--- src/rtl/display_scheduler.sv ---
// Round-robin scheduler that time-shares the six-digit seven-segment driver between four
// value sources and a pre-empting alert. Optional macro BLANK_GAP_EN adds a blank gap per switch.
module display_scheduler #(
  parameter int unsigned DWELL_CYCLES = 50_000_000,
  parameter int unsigned GAP_CYCLES   = 5_000_000
) (
  input  logic        clk,
  input  logic        rst,
  input  logic        pause,
  input  logic [3:0]  src_valid,
  input  logic [95:0] src_value,
  input  logic [3:0]  src_hex,
  input  logic        alert_req,
  input  logic [23:0] alert_value,
  output logic [23:0] disp_value,
  output logic        hex_mode,
  output logic [1:0]  src_sel,
  output logic        disp_active,
  output logic        disp_blank
);

  localparam int unsigned DwellW = $clog2(DWELL_CYCLES);
  localparam int unsigned GapW   = $clog2(GAP_CYCLES + 1);
  localparam int unsigned CntW0  = (DwellW > 26) ? DwellW : 26;
  localparam int unsigned CntW   = (GapW > CntW0) ? GapW : CntW0;
  localparam logic [CntW-1:0] DwellLast = CntW'(DWELL_CYCLES - 1);

`ifdef BLANK_GAP_EN
  localparam logic [CntW-1:0] GapLast = CntW'(GAP_CYCLES - 1);
  typedef enum logic [1:0] {StIdle, StShow, StAlert, StGap} state_e;
  localparam state_e StSwitch = StGap;
`else
  typedef enum logic [1:0] {StIdle, StShow, StAlert} state_e;
  localparam state_e StSwitch = StShow;
`endif

  state_e          r_state, w_state_d;
  logic [CntW-1:0] r_cnt, w_cnt_d;
  logic [1:0]      r_sel, w_sel_d;
  logic [1:0]      r_ptr, w_ptr_d;
  logic [23:0]     r_disp, w_disp_d;
  logic            r_hex, w_hex_d;
  logic            r_active, w_active_d;
  logic            r_blank, w_blank_d;
  logic [2:0]      w_next;
  logic [2:0]      w_first;
  logic [23:0]     w_vals [4];

  // {found, index} of the nearest valid source after cur; cur itself is checked last.
  function automatic logic [2:0] next_after(input logic [1:0] cur, input logic [3:0] valid);
    logic [2:0] res;
    logic [1:0] idx;
    res = {1'b0, cur};
    for (int i = 4; i >= 1; i--) begin
      idx = cur + 2'(i);
      if (valid[idx]) res = {1'b1, idx};
    end
    return res;
  endfunction

  // {found, index} of the nearest valid source at or after ptr.
  function automatic logic [2:0] pick_from(input logic [1:0] ptr, input logic [3:0] valid);
    logic [2:0] res;
    logic [1:0] idx;
    res = {1'b0, ptr};
    for (int i = 3; i >= 0; i--) begin
      idx = ptr + 2'(i);
      if (valid[idx]) res = {1'b1, idx};
    end
    return res;
  endfunction

  always_comb begin
    for (int i = 0; i < 4; i++) w_vals[i] = src_value[24*i +: 24];
  end

  always_comb begin
    w_state_d = r_state;
    w_cnt_d   = r_cnt;
    w_sel_d   = r_sel;
    w_ptr_d   = r_ptr;
    w_next    = next_after(r_sel, src_valid);
    w_first   = pick_from(r_ptr, src_valid);

    if (alert_req) begin
      // Counter and selection are held so the interrupted source resumes cleanly.
      w_state_d = StAlert;
    end else begin
      unique case (r_state)
        StIdle: begin
          w_cnt_d = '0;
          if (w_first[2]) begin
            w_state_d = StShow;
            w_sel_d   = w_first[1:0];
          end
        end
        StShow: begin
          // A drop and an expiry on the same cycle collapse into one advance.
          if (!src_valid[r_sel] || (!pause && r_cnt == DwellLast)) begin
            w_cnt_d = '0;
            if (w_next[2]) begin
              w_state_d = StSwitch;
              w_sel_d   = w_next[1:0];
            end else begin
              w_state_d = StIdle;
            end
          end else if (!pause) begin
            w_cnt_d = r_cnt + 1'b1;
          end
        end
        StAlert: begin
          w_cnt_d = '0;
          if (src_valid[r_sel]) begin
            w_state_d = StShow;
          end else if (w_next[2]) begin
            w_state_d = StShow;
            w_sel_d   = w_next[1:0];
          end else begin
            w_state_d = StIdle;
          end
        end
`ifdef BLANK_GAP_EN
        StGap: begin
          if (r_cnt == GapLast) begin
            w_cnt_d = '0;
            if (src_valid[r_sel]) begin
              w_state_d = StShow;
            end else if (w_next[2]) begin
              w_state_d = StShow;
              w_sel_d   = w_next[1:0];
            end else begin
              w_state_d = StIdle;
            end
          end else begin
            w_cnt_d = r_cnt + 1'b1;
          end
        end
`endif
        default: begin
          w_state_d = StIdle;
          w_cnt_d   = '0;
        end
      endcase
    end

    if (w_state_d == StShow) w_ptr_d = w_sel_d + 2'd1;
  end

  // Outputs are decoded from the next state so they register with one cycle of latency.
  always_comb begin
    w_disp_d   = '0;
    w_hex_d    = 1'b1;
    w_active_d = 1'b0;
    w_blank_d  = 1'b0;
    unique case (w_state_d)
      StShow: begin
        w_disp_d   = w_vals[w_sel_d];
        w_hex_d    = src_hex[w_sel_d];
        w_active_d = 1'b1;
      end
      StAlert: begin
        w_disp_d   = alert_value;
        w_active_d = 1'b1;
      end
`ifdef BLANK_GAP_EN
      StGap: begin
        w_blank_d = 1'b1;
      end
`endif
      default: begin
        w_disp_d = '0;
      end
    endcase
  end

  always_ff @(posedge clk or posedge rst) begin
    if (rst) begin
      r_state  <= StIdle;
      r_cnt    <= '0;
      r_sel    <= 2'd0;
      r_ptr    <= 2'd0;
      r_disp   <= '0;
      r_hex    <= 1'b1;
      r_active <= 1'b0;
      r_blank  <= 1'b0;
    end else begin
      r_state  <= w_state_d;
      r_cnt    <= w_cnt_d;
      r_sel    <= w_sel_d;
      r_ptr    <= w_ptr_d;
      r_disp   <= w_disp_d;
      r_hex    <= w_hex_d;
      r_active <= w_active_d;
      r_blank  <= w_blank_d;
    end
  end

  assign disp_value  = r_disp;
  assign hex_mode    = r_hex;
  assign src_sel     = r_sel;
  assign disp_active = r_active;
  assign disp_blank  = r_blank;

endmodule

--- config.mk ---
export PLATFORM = asap7
export DESIGN_NAME = display_scheduler
export DESIGN_NICKNAME = d
export VERILOG_FILES = /design/src/rtl/display_scheduler.sv
export SDC_FILE = /design/constraint.sdc
export NUM_CORES = 1
export LEC_CHECK = 0
export BUFFER_PORTS_ARGS = -buffer_cell BUFx4_ASAP7_75t_R
export CORE_MARGIN = 0.75
export CORE_UTILIZATION = 54
export CORNER = BC
export CTS_BUF_LIST = BUFx2_ASAP7_75t_R
export DETAILED_ROUTE_END_ITERATION = 16
export GPL_TIMING_DRIVEN = 1
export PLACE_DENSITY = 0.85
export SETUP_SLACK_MARGIN = 50.0
export SLEW_MARGIN = 25
export SYNTH_ARGS = -nofsm -noshare
export SYNTH_HDL_FRONTEND = slang
export SYNTH_SLANG_ARGS = --single-unit
export TNS_END_PERCENT = 100
--- constraint.sdc ---
# times in ps, capacitances in fF
create_clock -name clk -period 400 [get_ports clk]
set_input_delay 0 -clock clk [delete_from_list [all_inputs] [get_ports clk]]
set_output_delay 0 -clock clk [all_outputs]
set_load 10 [all_outputs]
--- asap7_excerpts/config.mk ---
# Some lines of asap7/config.mk
# A value set with ?= is a default, which the design's own settings replace.
export DONT_USE_CELLS          = *x1p*_ASAP7* *xp*_ASAP7*
export DONT_USE_CELLS          += SDF* ICG*
export IO_PLACER_H             ?= M4
export IO_PLACER_V             ?= M5
export PLACE_DENSITY ?= 0.60
export MIN_ROUTING_LAYER       ?= M2
export MIN_CLK_ROUTING_LAYER   ?= M4
export MAX_ROUTING_LAYER       ?= M7
--- asap7_excerpts/tech.lef ---
# Some lines of asap7/lef/asap7_tech_1x_201209.lef
LAYER M2
  TYPE ROUTING ;
  DIRECTION HORIZONTAL ;
  WIDTH 0.018 ;
  PITCH 0.045 0.036 ;
END M2
LAYER M3
  TYPE ROUTING ;
  DIRECTION VERTICAL ;
  PITCH 0.036 ;
  WIDTH 0.018 ;
END M3
LAYER M4
  TYPE ROUTING ;
  DIRECTION HORIZONTAL ;
  PITCH 0.048 ;
  WIDTH 0.024 ;
END M4
LAYER M5
  TYPE ROUTING ;
  DIRECTION VERTICAL ;
  PITCH 0.048 ;
  WIDTH 0.024 ;
END M5
LAYER M6
  TYPE ROUTING ;
  DIRECTION HORIZONTAL ;
  PITCH 0.064 ;
  WIDTH 0.032 ;
END M6
LAYER M7
  TYPE ROUTING ;
  DIRECTION VERTICAL ;
  PITCH 0.064 ;
  WIDTH 0.032 ;
  TYPE ROUTING ;
  DIRECTION VERTICAL ;
END M7
# Some lines of asap7/lef/asap7sc7p5t_28_R_1x_220121a.lef
SITE asap7sc7p5t
  CLASS CORE ;
  SIZE 0.054 BY 0.270 ;
END asap7sc7p5t
--- asap7_excerpts/setRC.tcl ---
# Some lines of asap7/setRC.tcl
# Resistance in kohm and capacitance in fF, per um of wire. Final timing uses extracted values instead.
set_layer_rc -layer M2 -resistance 4.62311E-02 -capacitance 1.84542E-01
set_layer_rc -layer M3 -resistance 3.63251E-02 -capacitance 1.53955E-01
set_layer_rc -layer M4 -resistance 2.03083E-02 -capacitance 1.89434E-01
set_layer_rc -layer M5 -resistance 1.93005E-02 -capacitance 1.71593E-01
set_layer_rc -layer M6 -resistance 1.18619E-02 -capacitance 1.76146E-01
set_layer_rc -layer M7 -resistance 1.25311E-02 -capacitance 1.47030E-01
set_wire_rc -signal -resistance 3.23151E-02 -capacitance 1.73323E-01
set_wire_rc -clock -resistance 5.13971E-02 -capacitance 1.44549E-01
--- asap7_excerpts/cells.lib ---
/* Parts of the Liberty data used for synthesis and timing (excerpt, values as in the source). It
   holds, for a selection of cell families, the type with the most total area after synthesis of the
   first run. It also covers part of the worst setup path after layout of the first run. Some of
   that path's arcs have their delay table, with only the index points near the path's slews and
   loads. Where several tables fit an arc's edges, the slowest sets its delay; tables that set no
   delay on this path are left out. Further tables are examples, with their first few index points
   only. All files have the units and conditions of the first. Everything else is left out. */
/* asap7/lib/NLDM/asap7sc7p5t_AO_RVT_FF_nldm_211120.lib.gz */
library (asap7sc7p5t_AO_RVT_FF_nldm_211120) {
  delay_model : table_lookup;
  capacitive_load_unit (1,ff);
  leakage_power_unit : "1pW";
  time_unit : "1ps";
  voltage_unit : "1V";
  nom_temperature : 0;
  nom_voltage : 0.77;
  operating_conditions (PVT_0P77V_0C) {
    process : 1;
    temperature : 0;
    voltage : 0.77;
  }
  lu_table_template (delay_template_7x7_x1) {
    variable_1 : input_net_transition;
    variable_2 : total_output_net_capacitance;
  }
  cell (AO211x2_ASAP7_75t_R) {
    area : 0.23328;
    leakage_power () {
      value : 124.736;
    }
    pin (Y) {
      direction : output;
      function : "(A1 * A2) + (B) + (C)";
    }
    pin (A1) {
      direction : input;
      capacitance : 0.99904;
    }
    pin (A2) {
      direction : input;
      capacitance : 0.946684;
    }
    pin (B) {
      direction : input;
      capacitance : 0.903784;
    }
    pin (C) {
      direction : input;
      capacitance : 0.944065;
    }
  }
  cell (AO32x1_ASAP7_75t_R) {
    area : 0.11664;
    pin (Y) {
      direction : output;
      function : "(A1 * A2 * A3) + (B1 * B2)";
      timing () {
        related_pin : "A3";
        timing_sense : positive_unate;
        timing_type : combinational;
        when : "(A1 * A2 * B1 * !B2)";
        cell_fall (delay_template_7x7_x1) {
          index_1 ("5, 10");
          index_2 ("1.44, 2.88, 5.76");
          values ( \
            "24.2785, 28.3827, 35.6179", \
            "25.4616, 29.5861, 36.8245" \
          );
        }
      }
    }
    pin (A1) {
      direction : input;
      capacitance : 0.555933;
    }
    pin (A2) {
      direction : input;
      capacitance : 0.469737;
    }
    pin (A3) {
      direction : input;
      capacitance : 0.517448;
    }
    pin (B1) {
      direction : input;
      capacitance : 0.485909;
    }
    pin (B2) {
      direction : input;
      capacitance : 0.443089;
    }
  }
}
/* asap7/lib/NLDM/asap7sc7p5t_INVBUF_RVT_FF_nldm_220122.lib.gz */
library (asap7sc7p5t_INVBUF_RVT_FF_nldm_211120) {
  lu_table_template (delay_template_7x7_x1) {
    variable_1 : input_net_transition;
    variable_2 : total_output_net_capacitance;
  }
  cell (BUFx2_ASAP7_75t_R) {
    area : 0.0729;
    leakage_power () {
      value : 86.9786;
    }
    pin (Y) {
      direction : output;
      function : "A";
      timing () {
        related_pin : "A";
        timing_sense : positive_unate;
        timing_type : combinational;
        cell_fall (delay_template_7x7_x1) {
          index_1 ("5, 10, 20");
          index_2 ("1.44, 2.88, 5.76");
          values ( \
            "13.3951, 15.6055, 19.421", \
            "15.033, 17.2451, 21.0313", \
            "18.1586, 20.3794, 24.1683" \
          );
        }
      }
    }
    pin (A) {
      direction : input;
      capacitance : 0.577042;
    }
  }
}
/* asap7/lib/NLDM/asap7sc7p5t_SIMPLE_RVT_FF_nldm_211120.lib.gz */
library (asap7sc7p5t_SIMPLE_RVT_FF_nldm_250407) {
  lu_table_template (delay_template_7x7) {
    variable_1 : input_net_transition;
    variable_2 : total_output_net_capacitance;
  }
  cell (AND4x1_ASAP7_75t_R) {
    area : 0.10206;
    cell_leakage_power : 60.849;
    leakage_power () {
      value : 60.849;
    }
    pin (Y) {
      direction : output;
      function : "(A * B * C * D)";
      timing () {
        related_pin : "D";
        timing_sense : positive_unate;
        timing_type : combinational;
        cell_fall (delay_template_7x7) {
          index_1 ("40, 80, 160, 320");
          index_2 ("0.72, 1.44");
          values ( \
            "21.0264, 23.119", \
            "26.9469, 29.1574", \
            "35.0162, 37.4729", \
            "46.4045, 49.2506" \
          );
        }
      }
    }
    pin (A) {
      direction : input;
      capacitance : 0.65759;
    }
    pin (B) {
      direction : input;
      capacitance : 0.613859;
    }
    pin (C) {
      direction : input;
      capacitance : 0.612111;
    }
    pin (D) {
      direction : input;
      capacitance : 0.630056;
    }
  }
  cell (OR5x2_ASAP7_75t_R) {
    area : 0.13122;
    pin (Y) {
      direction : output;
      function : "(A) + (B) + (C) + (D) + (E)";
      timing () {
        related_pin : "B";
        timing_sense : positive_unate;
        timing_type : combinational;
        cell_fall (delay_template_7x7) {
          index_1 ("20, 40");
          index_2 ("5.76, 11.52, 23.04");
          values ( \
            "47.2114, 56.443, 72.0346", \
            "51.5983, 60.8476, 76.4215" \
          );
        }
      }
    }
    pin (A) {
      direction : input;
      capacitance : 0.567263;
    }
    pin (B) {
      direction : input;
      capacitance : 0.522543;
    }
    pin (C) {
      direction : input;
      capacitance : 0.520554;
    }
    pin (D) {
      direction : input;
      capacitance : 0.52043;
    }
    pin (E) {
      direction : input;
      capacitance : 0.562403;
    }
  }
}
/* asap7/lib/NLDM/asap7sc7p5t_SEQ_RVT_FF_nldm_220123.lib */
library (asap7sc7p5t_SEQ_RVT_FF_nldm_220123) {
  lu_table_template (delay_template_7x7) {
    variable_1 : input_net_transition;
    variable_2 : total_output_net_capacitance;
  }
  power_lut_template (passive_power_template_7x1) {
    variable_1 : input_transition_time;
  }
  cell (DFFASRHQNx1_ASAP7_75t_R) {
    area : 0.37908;
    leakage_power () {
      value : 190.671;
    }
    pin (QN) {
      direction : output;
      function : "IQN";
      timing () {
        related_pin : "CLK";
        timing_sense : non_unate;
        timing_type : rising_edge;
        cell_fall (delay_template_7x7) {
          index_1 ("20, 40, 80");
          index_2 ("2.88, 5.76");
          values ( \
            "51.0991, 60.73", \
            "55.2367, 64.8754", \
            "60.7485, 70.3828" \
          );
        }
      }
    }
    pin (CLK) {
      direction : input;
      capacitance : 0.503152;
      internal_power () {
        when : "(!D * !RESETN * !SETN * !QN)";
        rise_power (passive_power_template_7x1) {
          index_1 ("5, 10, 20");
          values ( \
            "0.3345, 0.32966, 0.324972" \
          );
        }
      }
    }
    pin (D) {
      direction : input;
      capacitance : 0.623429;
    }
    pin (RESETN) {
      direction : input;
      capacitance : 0.802909;
    }
    pin (SETN) {
      direction : input;
      capacitance : 1.16446;
    }
    ff (IQN,IQNN) {
      clear : "!SETN";
      clocked_on : "CLK";
      next_state : "!D";
      preset : "!RESETN";
    }
  }
}
Cells and area after synthesis of the first run, for the excerpt's cell types
- instances and area (cell ; number ; area of all instances (µm²)):
    DFFASRHQNx1 ; 58 ; 21.987
    AO211x2 ; 24 ; 5.599
    AO32x1 ; 29 ; 3.383
    AND4x1 ; 32 ; 3.266
    BUFx2 ; 30 ; 2.187
    types not in the excerpt (31) ; 258 ; 25.238
    all cells ; 431 ; 61.659

Cell delays on the worst setup path of the routed design of the first run
Extracted parasitics: loads include the wires, and delays are computed at the effective capacitance, not at the whole load.
- kind: flip-flop to flip-flop
- launch clock arrival: 45.8 ps
- arc by arc (cell ; pins ; edge in and out ; wire delay to the input (ps) ; slew at the input (ps) ; load (fF) ; arc delay (ps)):
    DFFASRHQNx1 ; CLK to QN ; rise to fall ; 0.0 ; 23.6 ; 4.73 ; 57.7
    OR5x2 ; B to Y ; fall to fall ; 0.7 ; 38.2 ; 6.23 ; 51.5
    OR5x1 ; E to Y ; fall to fall ; 1.1 ; 28.1 ; 2.26 ; 40.7
    OA21x2 ; A2 to Y ; fall to fall ; 0.4 ; 20.5 ; 6.56 ; 28.7
    OA31x2 ; A3 to Y ; fall to fall ; 0.6 ; 21.4 ; 3.53 ; 24.2
    BUFx3 ; A to Y ; fall to fall ; 0.2 ; 15.4 ; 38.64 ; 34.0
    AND4x1 ; D to Y ; fall to fall ; 22.7 ; 100.2 ; 1.27 ; 30.7
    AO211x2 ; C to Y ; fall to fall ; 0.1 ; 10.9 ; 0.87 ; 16.7
    BUFx2 ; A to Y ; fall to fall ; 0.1 ; 7.6 ; 0.82 ; 13.3
    AO32x1 ; A3 to Y ; fall to fall ; 0.1 ; 5.4 ; 1.62 ; 24.8
- arrival: 394.1 ps
- data required time: 440.5 ps
- setup slack: 46.4 ps

==> results of run 1 <==
## cells in the mapped netlist
master	number
DFFASRHQNx1	58
AOI21x1	4
AOI22x1	2
AO221x1	26
NAND3x2	1
BUFx6f	2
XNOR2x2	1
INVx2	2
OA31x2	1
INVx1	44
BUFx3	10
TIELOx1	1
AND3x1	9
NOR2x1	5
AO32x1	29
NOR3x2	1
AND2x2	36
BUFx2	30
OR5x1	7
AOI211x1	2
OA21x2	11
NAND2x1	14
AO211x2	24
XOR2x2	7
AO22x1	1
OAI21x1	18
AO31x2	1
OR3x1	15
OR4x1	12
TIEHIx1	1
BUFx4f	1
AO21x1	11
OA211x2	5
NAND3x1	2
OR2x2	5
AND4x1	32
## final timing paths
check / to / slack [ps] / cells after the start
worst min-delay path: disp_value[18] / 0.6 / 4
max in group asynchronous: hex_mode / 330 / 4
worst max register to register: disp_value[23] / 46 / 9
min in group asynchronous: disp_value[4] / 0.8 / 4
worst max-delay path: disp_value[23] / 46 / 9
worst min register to register: r_cnt[12] / 42 / 1
## metal layers
layer  vias up  part of all wire  track usage
M3         843              0.52       0.3629
M5           0             0.082      0.07507
M4         187              0.15      0.05750
M1        2300                 -            -
M7           -                 0            0
M2        3414              0.24       0.2998
M6           0                 0            0
## layout make-up
cell class,count,area share
tie cells,59,0.02741
multi-input cells,282,0.3620
repair buffers,344,0.3193
clock buffers,10,0.007742
well taps,78,0.02416
clock inverters,6,0.004181
inverters,46,0.02168
flip-flops and latches,58,0.2335
## report_power, final
part / leakage, uW / switching, uW / internal (uW)
combinational: 0.0417 / 445 / 379
clock: 0.000680 / 90.4 / 39.5
sequential: 0.00636 / 34.2 / 222
## kinds of logic (layout without fill, tap and decap cells)
group | count (synthesis) | after routing | share of synthesized area
other | 2 | 59 | 0.001419
buffers and inverters | 89 | 406 | 0.08938
AOI/OAI and AO/OA | 135 | 135 | 0.3119
DFF | 58 | 58 | 0.3566
xor gates and xnor gates | 8 | 8 | 0.02081
and+or+nand+nor | 139 | 139 | 0.2199
## state kept, by name, indices dropped and copies added (netlist names)
name,flops
disp_active,1
src_sel,2
r_cnt,26
r_state,2
disp_value,24
r_ptr,2
hex_mode,1
## stage by stage
stage / setup WS, ps / instance area, um2
floorplan: 82.94 / 64.15
global placement: 65.87 / 79.94
detailed placement: 63.57 / 79.94
CTS: 55.51 / 91.42
global route: 45.26 / 94.16
finish: 46.37 / 94.16
## worst max-delay path, cell delays in order, from the launching register on
cell         delay (ps)
DFFASRHQNx1          58
OR5x2                52
OR5x1                41
OA21x2               29
OA31x2               24
BUFx3                34
AND4x1               31
AO211x2              17
BUFx2                13
AO32x1               25
## timing repair
item,CTS,global route
setup buffers,0,4
setup endpoints to repair,0,24
hold buffers,142,31
resized for setup,0,1
endpoints found under the hold margin,34,19
==> impl_metrics.csv, run 1 <==
group,metric,value,unit
clocking,cts_buffers,9,
route,ant_nets,0,
setup_path,setup.worst_path.start,"r_cnt[1]",
yosys,yosys_warnings,1,
floorplanning,die_w,12.19,um
timing,slew_headroom,0.5364,
floorplanning,die-area,148.5,um2
timing,rsz0062_at_grt,"no",
clocking,htreeDepth,3,
floorplanning,num_rows,39,
setup_path,arrival,394,ps
finish,area.growth.synth_to_final,52.71,%
floorplanning,die_y,12.19,um
global_routing,grt_pass1_wl,3080,um
placed_design,hpwl,1166,um
route,wl_m3,1172,um
route,drc,0,
global_routing,gr-total-overflow,0,
finish,layout_commonest_cell,"BUFx2",
global_routing,grt_max_degree,59,
power,p_total,1210,uW
global_routing,grt_pass1_vias,6195,
timing,finalMaxSlewViolations,0,
global_routing,grt_use_total,0.1630,
min_path,holdCritStartpoint,"src_value[66]",
job,cap_violations,0,
clocking,root_buffer,"BUFx2",
power,power_density,12860,nW/um2
setup_path,crit_fanout,50,
clocking,cts_buffer_depth,2,
finish,layout.area.seq,21.99,um2
route,vias,6744,
yosys,synth_top_cell_by_area,"DFFASRHQNx1",
power,ir_drop,5.806,mV
yosys,synth_area_leaders,"DFFASRHQNx1 36%, AO211x2 9.1%, AO221x1 6.1%",
placed_design,port_buffers,159,
yosys,synth_cells,431,
route,drtIter0Drc,218,
clocking,cts_tree,"built",
route,vias_per_cell,7.638,
route,wl_m2,544,um
setup_path,end_kind,"flop",
finish,diodes,0,
yosys,ys_seq_area_frac,0.3566,
min_path,hold_class,"input pin to flop",
placed_design,dp_cells,690,
floorplanning,start_util,0.5504,
yosys,yosys_register_bits,58,
setup_path,worst-setup-path-type,"flop to flop",
yosys,syn_area_per_cell,0.1431,um2
power,p_leak,0.04876,uW
finish,n_fill_cell,409,
setup_path,cp-start-kind,"flop",
timing,fin_setup_tns,0,ps
clocking,clk_latency,47,ps
clocking,clock_sinks,58,
timing,setup_violations,0,
route,wl_per_cell,2.545,um
timing,fmax,2828,MHz
setup_path,critPathRequiredTime,441,ps
finish,drive_gt1_frac,0.5665,
floorplanning,core,112.0,um2
route,dr.pass1.iters,5,
setup_path,r2r_start,"r_cnt[1]",
yosys,syn-cell-area,61.66,um2
status,outcome,"complete, no violations",
timing,hold_ws,0.6286,ps
finish,layout.cells.non_filler,883,
finish,multi_input_area,34.09,um2
floorplanning,ioPinCount,161,
placed_design,gp_congestion,0.5934,
timing,finalHoldViolations,0,
timing,tightest_slew,148.4,ps
clocking,clk_pin_slew_worst_paths,27,ps
finish,layout_common_cells,"183 x BUFx2, 159 x BUFx4, 58 x DFFASRHQNx1, 58 x TIEHIx1, 44 x INVx1",
yosys,synth.top_cell.area_share,0.3566,
timing,min_period,353.6,ps
timing,min_period_over_period,0.8841,
yosys,synthDistinctLibCells,36,
timing,finClkSkew,4.137,ps
finish,final_nets,932,
route,routed_wl,2247,um
route,dr_wl_m4,345,um
finish,final_core_util,0.8406,
Power figures use the tool's default switching activity.
==> run 2, diff against run 1 <==
--- a/config.mk
+++ b/config.mk
@@ -13,7 +13,7 @@
 export DETAILED_ROUTE_END_ITERATION = 16
 export GPL_TIMING_DRIVEN = 1
 export PLACE_DENSITY = 0.85
-export SETUP_SLACK_MARGIN = 50.0
+export SETUP_SLACK_MARGIN = 20.0
 export SLEW_MARGIN = 25
 export SYNTH_ARGS = -nofsm -noshare
 export SYNTH_HDL_FRONTEND = slang
==> run 2 against run 1 <==
Clock power shrank 5%. Register-to-register slack worse by 17 ps. Sequential power is essentially flat. Sequential share of layout area is 1.7 points higher. Routed wire length is 22% lower. First-iteration DRC count is 28% lower. Critical path type unchanged. Final cell count shrank 9.7%.
==> impl_metrics.csv, run 2 (synthesis results as in run 1) <==
group,metric,value,unit
timing,fmax,2701,MHz
finish,drive_gt1_frac,0.5132,
floorplanning,core,112.0,um2
setup_path,worst-setup-path-type,"flop to flop",
clocking,htreeDepth,3,
global_routing,grt_pass1_vias,5599,
setup_path,rr_worst_depth,10,
route,drc,0,
clocking,clk_latency,46,ps
finish,largest_reg_flops,26,
setup_path,arrival,413,ps
placed_design,hpwl,1166,um
setup_path,r2r_start,"r_cnt[0]",
floorplanning,die_w,12.19,um
floorplanning,num_rows,39,
setup_path,crit_fanout,50,
route,wl_per_cell,2.194,um
global_routing,gr-total-overflow,0,
setup_path,worstPathCellList,"OR5x1 -> OR5x1 -> OA21x2 -> OA31x2 -> BUFx3 -> AND2x2 -> AO221x1 -> AO32x1 -> BUFx2 -> BUFx2",
route,drtIter0Drc,157,
placed_design,gp_congestion,0.5934,
min_path,hold_class,"input pin to flop",
clocking,root_buffer,"BUFx2",
floorplanning,start_util,0.5504,
route,highest_layer,"M5",
timing,finClkSkew,3.972,ps
route,dr_wl_m4,267,um
setup_path,r2r-end,"disp_value[8]",
floorplanning,die-area,148.5,um2
setup_path,reg2reg_slack,30,ps
setup_path,crit_end,"disp_value[8]",
finish,final_nets,846,
route,routed_wl,1749,um
setup_path,end_kind,"flop",
route,wl_m2,475,um
finish,area.growth.synth_to_final,42.23,%
clocking,post-cts-setup-buffer-count,0,
timing,slew_headroom,0.5677,
timing,setup_violations,0,
finish,layout_common_cells,"159 x BUFx4, 101 x BUFx2, 58 x DFFASRHQNx1, 58 x TIEHIx1, 44 x INVx1",
floorplanning,die_y,12.19,um
clocking,clk_pin_slew_worst_paths,24,ps
timing,rsz0062_at_grt,"no",
power,p_total,1129,uW
setup_path,cp_slowest_cell,"DFFASRHQNx1",
global_routing,grt_pass1_wl,2595,um
placed_design,dpl_cell_area,79.94,um2
finish,largest-register,"r_cnt",
power,power_density,12880,nW/um2
setup_path,critPathRequiredTime,443,ps
timing,hold_ws,1.448,ps
finish,diodes,0,
power,ir_drop,5.955,mV
clocking,ctsResizeCount,0,
status,outcome,"complete, no violations",
route,dr.pass1.iters,4,
timing,min_period,370.2,ps
timing,finalHoldViolations,0,
clocking,cts_buffers,9,
timing,finalMaxSlewViolations,0,
timing,fin_setup_tns,0,ps
finish,layout_commonest_cell,"BUFx4",
setup_path,cp-start-kind,"flop",
timing,tightest_slew,138.3,ps
global_routing,grt_max_degree,59,
clocking,hold_buffers,84,
route,ant_nets,0,
route,wl_m3,870,um
clocking,clock_sinks,58,
setup_path,slowest_delay,63,ps
floorplanning,ioPinCount,161,
route,vias_per_cell,7.371,
power,p_leak,0.04413,uW
route,vias,5875,
global_routing,grt_use_total,0.1337,
clocking,cts_buffer_depth,2,
placed_design,port_buffers,159,
finish,design_area,87.70,um2
clocking,cts_tree,"built",
job,cap_violations,0,
timing,min_period_over_period,0.9256,
setup_path,setup.worst_path.start,"r_cnt[0]",
-- run 2: changes by cell type in the layout (fill, tap and decap cells not counted) --
cell	change
BUFx6f	-2
BUFx2	-82
OR5x1	+1
BUFx3	-2
OR5x2	-1
-- run 2: area by class of cell --
cell class	count	area [um2]
clock buffers	10	0.7290
clock inverters	6	0.3937
fillers	487	24.32
inverters	46	2.041
multi-input cells	282	34.07
flip-flops and latches	58	21.99
well taps	78	2.274
tie cells	59	2.581
repair buffers	258	23.62
-- run 2: worst min-delay path by stage --
stage	start	end	slack, ps	cells after the start
2_1_floorplan	alert_req	r_state[1]	-10	0
3_3_place_gp	alert_value[17]	disp_value[17]	19	2
3_5_place_dp	alert_value[11]	disp_value[11]	19	2
4_1_cts	src_value[83]	disp_value[11]	0.3	4
5_1_grt	src_value[86]	disp_value[14]	-0.3	4
6_report	src_value[85]	disp_value[13]	1	4
-- run 2: through the flow --
step                utilization  worst slack [ps]  instances
CTS                      0.7783             45.91        790
global placement         0.7137             65.87        690
detailed placement       0.7137             63.57        690
finish                   0.7829             29.77        797
floorplan                     -             82.94        488
global route             0.7829             27.58        797
-- run 2: per-layer routing --
layer / vias to the layer above / GRT usage
M1: 2128 / -
M2: 3017 / 0.2602
M3: 605 / 0.2769
M4: 125 / 0.06232
M5: 0 / 0.05734
M6: 0 / 0
M7: - / 0
-- run 2: worst max-delay path: cells and delay by family (launching register included) --
kind,cells,cell delay (ps)
and+or+nand+nor,3,127
AOI/OAI and AO/OA,4,92
DFF,1,63
buffers and inverters,3,57
-- run 2: power by group --
| group | switching, uW | internal, uW |
|---|---|---|
| sequential | 32.7 | 222 |
| combinational | 408 | 344 |
| clock | 84.3 | 39.3 |
| total | 525 | 605 |
